**src/rtl/pc_fetch_pkg.sv**
```systemverilog
// Shared types and constants for the PC / fetch-sequencing stage.
// Optional statistics outputs are enabled with the PC_BRANCH_STATS_EN macro.
package pc_fetch_pkg;

  typedef enum logic [1:0] {
    IDLE = 2'd0,
    REQ  = 2'd1,
    EXEC = 2'd2
  } fetch_state_e;

  typedef enum logic [1:0] {
    SEQ    = 2'd0,
    BRANCH = 2'd1,
    JUMP   = 2'd2,
    JREG   = 2'd3
  } pc_src_e;

  localparam logic [31:0] RESET_PC_DEFAULT = 32'h0000_0000;

  // Counter increment that sticks at all-ones instead of wrapping.
  function automatic logic [31:0] sat_inc(input logic [31:0] value);
    return (value == '1) ? value : value + 32'd1;
  endfunction

endpackage

```
**src/rtl/pc_fetch_unit_pc_next_sel.sv**
```systemverilog
// Next-PC arithmetic and priority select (jump_reg > jump > branch > sequential).
// Purely combinational; also flags a JR target with nonzero low bits.
module pc_next_sel
  import pc_fetch_pkg::*;
(
  input  logic [31:0] i_pc,
  input  logic        i_branch_taken,
  input  logic        i_jump,
  input  logic        i_jump_reg,
  input  logic [15:0] i_branch_imm,
  input  logic [25:0] i_jump_index,
  input  logic [31:0] i_reg_target,
  output logic [31:0] o_pc_plus4,
  output logic [31:0] o_next_pc,
  output logic        o_misaligned
);

  logic [31:0] w_branch_target;
  logic [31:0] w_jump_target;
  logic [31:0] w_jreg_target;
  pc_src_e     w_src;

  assign o_pc_plus4      = i_pc + 32'd4;
  assign w_branch_target = o_pc_plus4 + {{14{i_branch_imm[15]}}, i_branch_imm, 2'b00};
  assign w_jump_target   = {o_pc_plus4[31:28], i_jump_index, 2'b00};
  assign w_jreg_target   = {i_reg_target[31:2], 2'b00};
  assign o_misaligned    = i_jump_reg & (|i_reg_target[1:0]);

  // NOTE: every combinational output gets a default first so no path can infer a latch.
  always_comb begin
    w_src = SEQ;
    if (i_jump_reg)          w_src = JREG;
    else if (i_jump)         w_src = JUMP;
    else if (i_branch_taken) w_src = BRANCH;
  end

  always_comb begin
    o_next_pc = o_pc_plus4;
    case (w_src)
      BRANCH:  o_next_pc = w_branch_target;
      JUMP:    o_next_pc = w_jump_target;
      JREG:    o_next_pc = w_jreg_target;
      default: o_next_pc = o_pc_plus4;
    endcase
  end

endmodule

```
**src/rtl/pc_fetch_unit.sv**
```systemverilog
// Program counter and fetch sequencer: IDLE -> REQ (wait imem_ack) -> EXEC (hold on stall).
// Define PC_BRANCH_STATS_EN to add saturating instr_count / taken_count outputs.
module pc_fetch_unit
  import pc_fetch_pkg::*;
#(
  parameter logic [31:0] RESET_PC = RESET_PC_DEFAULT
) (
  input  logic        clk,
  input  logic        rst_n,
  input  logic        branch_taken,
  input  logic        jump,
  input  logic        jump_reg,
  input  logic [15:0] branch_imm,
  input  logic [25:0] jump_index,
  input  logic [31:0] reg_target,
  input  logic        stall,
  input  logic        imem_ack,
  output logic        imem_req,
  output logic [31:0] imem_addr,
  output logic [31:0] pc,
  output logic [31:0] pc_plus4,
  output logic        instr_valid,
  output logic        misaligned
`ifdef PC_BRANCH_STATS_EN
  ,
  output logic [31:0] instr_count,
  output logic [31:0] taken_count
`endif
);

  fetch_state_e r_state;
  fetch_state_e w_next_state;
  logic [31:0]  r_pc;
  logic         r_misaligned;
  logic [31:0]  w_next_pc;
  logic         w_jr_misaligned;
  logic         w_exec_exit;

  pc_next_sel u_pc_next_sel (
    .i_pc           (r_pc),
    .i_branch_taken (branch_taken),
    .i_jump         (jump),
    .i_jump_reg     (jump_reg),
    .i_branch_imm   (branch_imm),
    .i_jump_index   (jump_index),
    .i_reg_target   (reg_target),
    .o_pc_plus4     (pc_plus4),
    .o_next_pc      (w_next_pc),
    .o_misaligned   (w_jr_misaligned)
  );

  // Controls are only honoured on the cycle that actually leaves EXEC.
  assign w_exec_exit = (r_state == EXEC) && !stall;

  always_comb begin
    w_next_state = r_state;
    imem_req     = 1'b0;
    instr_valid  = 1'b0;
    case (r_state)
      IDLE: w_next_state = REQ;
      REQ: begin
        imem_req = 1'b1;
        if (imem_ack) w_next_state = EXEC;
      end
      EXEC: begin
        instr_valid = 1'b1;
        if (!stall) w_next_state = REQ;
      end
      default: w_next_state = IDLE;
    endcase
  end

  // NOTE: sequential state uses non-blocking assignments so all registers update together.
  always_ff @(posedge clk or negedge rst_n) begin
    if (!rst_n) begin
      r_state      <= IDLE;
      r_pc         <= RESET_PC;
      r_misaligned <= 1'b0;
    end else begin
      r_state <= w_next_state;
      if (w_exec_exit) begin
        r_pc <= w_next_pc;
        if (w_jr_misaligned) r_misaligned <= 1'b1;
      end
    end
  end

  assign pc         = r_pc;
  assign imem_addr  = r_pc;
  assign misaligned = r_misaligned;

`ifdef PC_BRANCH_STATS_EN
  logic [31:0] r_instr_count;
  logic [31:0] r_taken_count;

  always_ff @(posedge clk or negedge rst_n) begin
    if (!rst_n) begin
      r_instr_count <= '0;
      r_taken_count <= '0;
    end else if (w_exec_exit) begin
      r_instr_count <= sat_inc(r_instr_count);
      if (w_next_pc != pc_plus4) r_taken_count <= sat_inc(r_taken_count);
    end
  end

  assign instr_count = r_instr_count;
  assign taken_count = r_taken_count;
`endif

endmodule

```
**config.mk**
```make
export PLATFORM = ihp-sg13g2
export DESIGN_NAME = pc_fetch_unit
export DESIGN_NICKNAME = d
export VERILOG_FILES = /design/src/rtl/pc_fetch_pkg.sv /design/src/rtl/pc_fetch_unit_pc_next_sel.sv /design/src/rtl/pc_fetch_unit.sv
export SDC_FILE = /design/constraint.sdc
export NUM_CORES = 1
export LEC_CHECK = 0
export BUFFER_PORTS_ARGS = -buffer_cell sg13g2_buf_2
export CAP_MARGIN = 20
export CORE_ASPECT_RATIO = 0.7
export CORE_UTILIZATION = 55
export DETAILED_ROUTE_END_ITERATION = 7
export GPL_TIMING_DRIVEN = 0
export MAX_ROUTING_LAYER = Metal4
export PLACE_DENSITY = 0.92
export SKIP_CTS_REPAIR_TIMING = 1
export SYNTH_ARGS = -nofsm -noshare
export SYNTH_HDL_FRONTEND = slang
export SYNTH_SLANG_ARGS = --single-unit
```
**constraint.sdc**
```tcl
create_clock -name clk -period 3 [get_ports clk]
set_input_delay 0.3 -clock clk [delete_from_list [all_inputs] [get_ports clk]]
set_output_delay 0.3 -clock clk [all_outputs]
set_load 0.02 [all_outputs]
```
* Yosys cells after proc, flatten, opt, wreduce, memory -nomap -nowiden
Index checks and enable logic that the tools add are counted.
Word-level totals: bits in registers 35, logic and storage cells 28, input port bits 81, output and inout port bits 99
Cells by class: eq/ne operators 7, reduce and logical (&&, ||, !) cells 6, bitwise operators 1, mux-type cells 9, add/sub/neg operators 2
Operator list (count):
- $pmux 32 s3 | 1
- $add 32x3->32 const B | 1
- $add 32x32->32 | 1
- $mux 2 | 4
- $eq 2x2->1 const B | 3
- $pmux 2 s3 | 1
- $eq 2x1->1 const B | 2
- $ne 2x2->1 const B | 2
- $reduce_and 2->1 | 2
- $mux 1 | 3
- $logic_not 2->1 | 1
- $reduce_or 2->1 | 1
- $and 1x1->1 | 1
- $logic_and 1x1->1 | 1
- $logic_not 1->1 | 1

* Logic depth before layout (Yosys ltp)
Gate-level depths: netlist (run 1).
word-level depth 5, depth in mapped cells 17

* Cells and area by module
From an unflattened synthesis (run 1), not the netlist that was laid out.
Unflattened totals: cells, all modules 697, area total of the unflattened synthesis 8726.3 um2
By module, submodules not included:
- pc_next_sel | area an instance 5944.8 um2, times used 1, cells each 585
- pc_fetch_unit | area an instance 2781.5 um2, times used 1, cells each 112

* Least setup slack after synthesis (run 1)
No wires, ideal clock.
path type register to register, from register r_pc[5] (netlist: imem_addr[5]), to register r_pc[28] (netlist: imem_addr[28]), slack 0.617 ns, buffers on the path 3, stages on the path, launching flop included 15, data arrival time 2.253 ns, cells stage by stage dfrbpq_1 -> buf_2 -> and4_1 -> buf_2 -> buf_8 -> nand3_1 -> nor4_1 -> nand2_2 -> nor4_1 -> xor2_1 -> nand3b_1 -> nor4_1 -> a22oi_1 -> mux2_1 -> nor3_1
Between the ends: cells in the longest elaborated chain, start to end 3
Ends and longest elaborated chain:
- from (decl) | RTL line pc_fetch_unit.sv:33 | logic [31:0] r_pc;
- from (signal assigned) | RTL line pc_fetch_unit.sv:82 | r_pc <= w_next_pc;
- $add 32x3->32 | RTL line pc_fetch_unit_pc_next_sel.sv:23 | assign o_pc_plus4 = i_pc + 32'd4;
- via pc_plus4[24] | RTL line pc_fetch_unit.sv:21 | output logic [31:0] pc_plus4,
- $add 32x32->32 | RTL line pc_fetch_unit_pc_next_sel.sv:24 | assign w_branch_target = o_pc_plus4 + {{14{i_branch_imm[15]}}, i_branch_imm, 2'b00};
- $pmux 32 s3 | RTL line pc_fetch_unit_pc_next_sel.sv:39 | case (w_src)
The timed path passes the listed nets, and every way through them passes these cells. A chain may end at the register's enable or synchronous reset.

* Worst setup path in the final report (run 1)
from register r_pc[8] (netlist: imem_addr[8]), to register r_pc[26] (netlist: imem_addr[26])
Between the ends: cells in the longest elaborated chain, start to end 3
Ends and longest elaborated chain (RTL line):
- $add 32x3->32 (*) | pc_fetch_unit_pc_next_sel.sv:23
- $add 32x32->32 | pc_fetch_unit_pc_next_sel.sv:24
- $pmux 32 s3 (*) | pc_fetch_unit_pc_next_sel.sv:39
Every way passes the cells marked *; elsewhere a longest branch is shown, timed or not.

==> results_dict.tcl, run 1 <==
set metrics [dict create \
    drv_fanout 0 \
    critical-path-slowest-cell "sg13g2_nor4_1" \
    worst-setup-path-type "reg -> reg" \
    setup_repair_after_global_routing_missed_its_margin "false" \
    overflow 0 \
    yosys-mux-area-fraction 0.0145 \
    post-route-drc-count 0 \
    crit_path_max_fanout 8 \
    initialDrtViolationCount 692 \
    crit_path_end_kind "register" \
    worst_skew_pair.late_latency_ps 180 \
    die_y_um 141 \
    internal_power_uw 2190 \
    ant_nets 0 \
    vias_in_the_first_global_route 6194 \
    rows 27 \
    yosysMostFrequentCell "sg13g2_o21ai_1" \
    antenna_violations_before_repair 0 \
    cts_tree "built" \
    routed_via_density 6.32 \
    post_synth_most_frequent_cells "sg13g2_o21ai_1, sg13g2_nand2_1, sg13g2_buf_1" \
    final_period_minus_worst_setup_slack_ps 2880 \
    worst_ep_required_time_ps 3040 \
    postSynthRegisterBits 33 \
    cp_num_buf_inv 6 \
    cts.sink_count 33 \
    fin_worst_skew_ps 4.75 \
    power.combinational.fraction 0.654 \
    io_pins 180 \
    critPathLaunchType "register" \
    synth-seq-area-share 0.184 \
    detailroute.via_count 6322 \
    cts.clk_slew.worst_paths_ps 30 \
    core_ar_um2 15300 \
    finalWirelength_um 28000 \
    htree_levels 3 \
    fin_total_pwr_uw 4080 \
    antenna_cells_inserted 0 \
    cp_data_arrival_time_ps 2920 \
    leakage_power_figure_uw 0.339 \
    yosys.cell_types.count 38 \
    critPathTopFamily "simple AND/OR/NAND/NOR gates" \
    synthesis.area_per_instance_um2 11.5 \
    power_frac_seq 0.251 \
    synth-simple-area-share 0.313 \
    post_route_setup_tns_ps 0 \
    grt_max_degree 9 \
    track_usage 0.192 \
    min_path_type "reg -> reg" \
    post_synth_inst_count 764 \
    detail_route.first_pass.iterations 5 \
    final_net_count 1077 \
    number_of_buffer_cells_added_on_primary_ports 164 \
    place_worst_setup_slack_ps 16.7 \
    layout_worst_path_cycle_share 0.959 \
    die_area_um2 26100 \
    synth-xor-area-share 0.101 \
    hpwlAfterDp_um 22800 \
    worst_slew_pin_slew_ps 341 \
    worst_slack_ps 122 \
    powerDensity_nw_per_um2 372 \
    worstPathCellList "buf_8 -> buf_1 -> nand4_1 -> buf_4 -> nor4_2 -> buf_2 -> nand4_1 -> buf_4 -> nor2_2 -> xnor2_1 -> inv_1 -> nand3b_1 -> nor4_1 -> a21oi_1 -> xnor2_1 -> a21oi_1 -> o21ai_1" \
    synth.top_cell.area_share 0.184 \
    netlist.top_cell.by_area "sg13g2_dfrbpq_1" \
    global_route_wire_length_before_repair_um 41800 \
    routed_len_inst_um 27.9 \
    flow.area_growth_from_synthesis_pct 25.1 \
    post_synth_main_area_contributors "sg13g2_dfrbpq_1, sg13g2_o21ai_1, sg13g2_xnor2_1, sg13g2_nand2_1, sg13g2_buf_1" \
    hold_violations 0 \
    setup-violations-final 0 \
    max_cap_viol_count 0 \
    tap_cells 0 \
    max_clock_freq_ghz 0.348 \
    netsw_uw 1880 \
    yosys_warnings 1 \
    die_width_um 186 \
    cts.path.max_buffers 2 \
    netlist_area_um2 8770 \
    initial_core_util 0.572 \
    critPathMaxStageDelay_ps 260 \
    run_status "finished, final reports clean" \
    ys.flop_type "sg13g2_dfrbpq_1" \
    slew_limit_headroom 0.864 \
    cts.root.buffer_cell "sg13g2_buf_8" \
    main_combinational_cell_family_by_area_after_synthesis "simple AND/OR/NAND/NOR gates" \
    place_congestion 0.732 \
    ir_worst_vdd_uv 5160 \
    numCtsBuffers 9 \
    clock_power_share 0.095 \
    synth-compound-area-share 0.240 \
    report.final.slew_viol_count 0 \
    layout-drive-gt1-share 0.225 \
    p_sw_frac 0.462 \
]
==> logic make-up (layout without fill, tap and decap cells) <==
family | Yosys count | after routing
compound gates | 206 | 206
xor+xnor | 61 | 61
buf+inv | 152 | 384
flops | 33 | 33
mux | 7 | 7
other cells | 1 | 6
simple gates | 304 | 304
==> tightest hold or removal path: stages (launching register included) <==
cell,delay [ps]
sg13g2_dfrbpq_1,180
sg13g2_inv_1,30
sg13g2_o21ai_1,40
==> metrics by stage <==
| step | hold WS [ps] | cells | utilization | instance area, µm² |
|---|---|---|---|---|
| finish | 288 | 1001 | 0.715 | 11000 |
| global route | 310 | 1001 | 0.715 | 11000 |
| global placement | 269 | 933 | 0.671 | 10300 |
| CTS | 285 | 994 | 0.709 | 10900 |
| floorplan | 281 | 769 | - | 8800 |
| detailed placement | 275 | 978 | 0.692 | 10600 |
==> flip-flops by register name (all words and copies together) (netlist names) <==
register and count:
r_state 2, misaligned 1, imem_addr 30
==> path summary, 6_finish.rpt <==
path	startpoint	end	slack (ps)	cells after the start
max in group asynchronous	rst_n	imem_addr[14]	2160	3
hold reg to reg	misaligned	misaligned	290	2
setup reg to reg	imem_addr[8]	imem_addr[26]	120	17
min in group asynchronous	rst_n	imem_addr[31]	320	1
hold / removal	misaligned	misaligned	290	2
setup / recovery	imem_addr[8]	imem_addr[26]	120	17
==> layout make-up <==
type	count	area [µm²]
clock inverters	7	38.1
clock buffers	9	212
multi-input cells	578	5890
plain buffers	103	1010
flip-flops and latches	33	1620
fillers	787	4370
tie cells	6	43.5
repair buffers	216	1880
inverters	49	269
==> routing by layer <==
layer / vias to the layer above / wire (µm) / track usage
Metal4: 0 / 1910 / 0.00446
Metal3: 340 / 14000 / 0.251
Metal2: 2885 / 12100 / 0.304
Metal5: - / 0 / -
Metal1: 3097 / - / -
==> cells in the final DEF (no fill, tap or decap) <==
cell             instances
sg13g2_and2_1           22
sg13g2_a21oi_1          55
sg13g2_buf_2           176
sg13g2_or3_2             1
sg13g2_nor3_1           22
sg13g2_buf_4            15
sg13g2_nor2b_1           7
sg13g2_nor4_1           15
sg13g2_xnor2_1          51
sg13g2_mux2_1            7
sg13g2_nand3b_1          5
sg13g2_and4_1            4
sg13g2_dfrbpq_1         33
sg13g2_a21o_1           20
sg13g2_or2_1             7
sg13g2_nand4_1          16
sg13g2_o21ai_1          84
sg13g2_or3_1             6
sg13g2_nor3_2            3
sg13g2_nand2b_1         25
sg13g2_nand2b_2          1
sg13g2_nor4_2            5
sg13g2_inv_2             1
sg13g2_a22oi_1          26
sg13g2_a221oi_1         20
sg13g2_tielo             6
sg13g2_a21oi_2           1
sg13g2_buf_1           119
sg13g2_or4_1             2
sg13g2_nand3_1          25
sg13g2_buf_8            18
sg13g2_xor2_1           10
sg13g2_and3_1            6
sg13g2_nor2_1           53
sg13g2_inv_1            55
sg13g2_nor2_2            2
sg13g2_nand2_2           2
sg13g2_nand2_1          75
==> power by group through the flow <==
stage	registers (µW)	logic (µW)	clock network, µW
after floorplan	1080	1640	0
after global placement	1020	2480	0
after detailed placement	1020	2590	0
after CTS	1020	2600	385
after global routing	1040	2870	409
final	1020	2670	386
(Power assumes the default switching activity.)
==> run 2, diff against run 1 <==
--- a/config.mk
+++ b/config.mk
@@ -8,11 +8,11 @@
 export BUFFER_PORTS_ARGS = -buffer_cell sg13g2_buf_2
 export CAP_MARGIN = 20
 export CORE_ASPECT_RATIO = 0.7
-export CORE_UTILIZATION = 55
+export CORE_UTILIZATION = 50
 export DETAILED_ROUTE_END_ITERATION = 7
 export GPL_TIMING_DRIVEN = 0
 export MAX_ROUTING_LAYER = Metal4
-export PLACE_DENSITY = 0.92
+export PLACE_DENSITY = 0.85
 export SKIP_CTS_REPAIR_TIMING = 1
 export SYNTH_ARGS = -nofsm -noshare
 export SYNTH_HDL_FRONTEND = slang
==> results_dict.tcl, run 2 (synthesis results as in run 1) <==
set metrics [dict create \
    run_status "finished, final reports clean" \
    final_period_minus_worst_setup_slack_ps 2860 \
    rr_worst_depth 16 \
    routed_via_density 6.25 \
    report.final.slew_viol_count 0 \
    r2r_setup_slack_ps 140 \
    vias_in_the_first_global_route 6168 \
    core_ar_um2 16700 \
    p_sw_frac 0.461 \
    numCtsBuffers 9 \
    initialDrtViolationCount 485 \
    nFillCells 940 \
    critPathTopFamily "simple AND/OR/NAND/NOR gates" \
    layout_worst_path_cycle_share 0.955 \
    capturing_element_of_the_worst_setup_path "imem_addr[26]" \
    stdcell_area_um2 11000 \
    die_width_um 193 \
    drv_fanout 0 \
    netsw_uw 1870 \
    flow.area_growth_from_synthesis_pct 25.3 \
    layout.core_utilization 0.657 \
    tap_cells 0 \
    antenna_violations_before_repair 0 \
    powerDensity_nw_per_um2 369 \
    cts.path.max_buffers 2 \
    cts_tree "built" \
    worstSetupPathDepth 16 \
    io_pins 180 \
    post-route-drc-count 0 \
    post_dp_cell_area_um2 10600 \
    number_of_buffer_cells_added_on_primary_ports 164 \
    global_route_wire_length_before_repair_um 40700 \
    cts.sink_count 33 \
    track_usage 0.173 \
    rr_startpoint "imem_addr[5]" \
    cts.clk_slew.worst_paths_ps 30 \
    antenna_cells_inserted 0 \
    number_of_standard_cells_in_the_layout_taps_in_and_fillers_out 1003 \
    overflow 0 \
    die_y_um 146 \
    htree_levels 3 \
    final_common_cell "sg13g2_buf_2" \
    worst_slew_pin_slew_ps 317 \
    detail_route.first_pass.iterations 7 \
    startpoint_of_the_worst_setup_timing_path "imem_addr[5]" \
    fin_worst_skew_ps 3.32 \
    worst-setup-path-type "reg -> reg" \
    cp_data_arrival_time_ps 2910 \
    initial_core_util 0.525 \
    leakage_power_figure_uw 0.415 \
    finalWirelength_um 28000 \
    hpwlAfterDp_um 23000 \
    routed_len_inst_um 27.9 \
    cts.root.buffer_cell "sg13g2_buf_8" \
    setup-violations-final 0 \
    ir_worst_vdd_uv 6680 \
    power_frac_seq 0.253 \
    place_congestion 0.730 \
    hold_slack_ps 288 \
    crit_path_end_kind "register" \
    max_clock_freq_ghz 0.349 \
    layout-drive-gt1-share 0.224 \
    slew_limit_headroom 0.874 \
    r2r-end "imem_addr[26]" \
    worst_skew_pair.late_latency_ps 180 \
    grt_max_degree 9 \
    critPathLaunchType "register" \
    hold_violations 0 \
    mostFrequentLayoutCells "sg13g2_buf_2, sg13g2_buf_1, sg13g2_o21ai_1" \
    worst_ep_required_time_ps 3040 \
    max_cap_viol_count 0 \
    critPathMaxStageDelay_ps 280 \
    critical-path-slowest-cell "sg13g2_xor2_1" \
    power.combinational.fraction 0.654 \
    worstPathCellList "buf_2 -> and4_1 -> buf_2 -> buf_8 -> buf_1 -> nand3_1 -> nor4_2 -> nand2_2 -> nor4_1 -> xor2_1 -> nand3b_1 -> nor4_2 -> a21oi_1 -> xnor2_1 -> a21oi_1 -> o21ai_1" \
    rows 28 \
    clock_power_share 0.093 \
    crit_path_max_fanout 8 \
    min_path_type "reg -> reg" \
    internal_power_uw 2190 \
    post-place-cells 979 \
    cp_num_buf_inv 4 \
    final_net_count 1079 \
    number_of_flip_flops_in_the_largest_register 30 \
    ant_nets 0 \
    die_area_um2 28200 \
    detailroute.via_count 6265 \
]
## run 2: cell count changes in the layout (fill, tap and decap cells not counted), sizes merged
cell  previous run  this run
buf            328       330
## run 2: worst min path at each step
stage          startpoint          to  cells after the start
6_report       misaligned  misaligned                      2
3_5_place_dp   misaligned  misaligned                      2
5_1_grt          imem_ack  r_state[1]                      3
3_3_place_gp   misaligned  misaligned                      2
2_1_floorplan  r_state[0]  r_state[1]                      1
4_1_cts          imem_ack  r_state[1]                      3
## run 2: stage by stage
step           setup TNS (ps)  power, µW  worst slack [ps]
6_report                    0       4060               136
5_1_grt                 -1.29       4290             -1.29
4_1_cts                     0       3990              31.7
3_5_place_dp                0       3610              79.7
3_3_place_gp                0       3520               151
2_1_floorplan               0       2730               617
## run 2: worst reg2reg max path, delay by kind of cell, from the launching register on
kind	cells	stage delay (ps)
AND/OR/NAND/NOR	7	1320
buffers and inverters	4	500
XOR/XNOR	2	390
AO/OA/AOI/OAI	3	330
flip-flops	1	190
## run 2: layout make-up
type,count,area (µm²),area share
multi-input combinational,578,5900,0.537
timing repair buffer,218,1890,0.172
sequential,33,1620,0.147
buffer,103,1010,0.0922
inverter,49,269,0.0244
clock buffer,9,212,0.0193
tie,6,43.5,0.00396
clock inverter,7,38.1,0.00347
## run 2: layer usage
layer   vias up  GRT usage  wire, µm
Metal1     3095          -         -
Metal2     2876      0.263     11800
Metal3      294      0.239     14400
Metal4        0    0.00248      1750
Metal5        -          -         0
## run 2: power by group through the flow
stage / logic [µW] / registers, µW / clock network, µW
CTS: 2590 / 1020 / 378
global placement: 2500 / 1020 / 0
detailed placement: 2580 / 1030 / 0
finish: 2650 / 1030 / 379
floorplan: 1640 / 1080 / 0
global route: 2850 / 1050 / 397
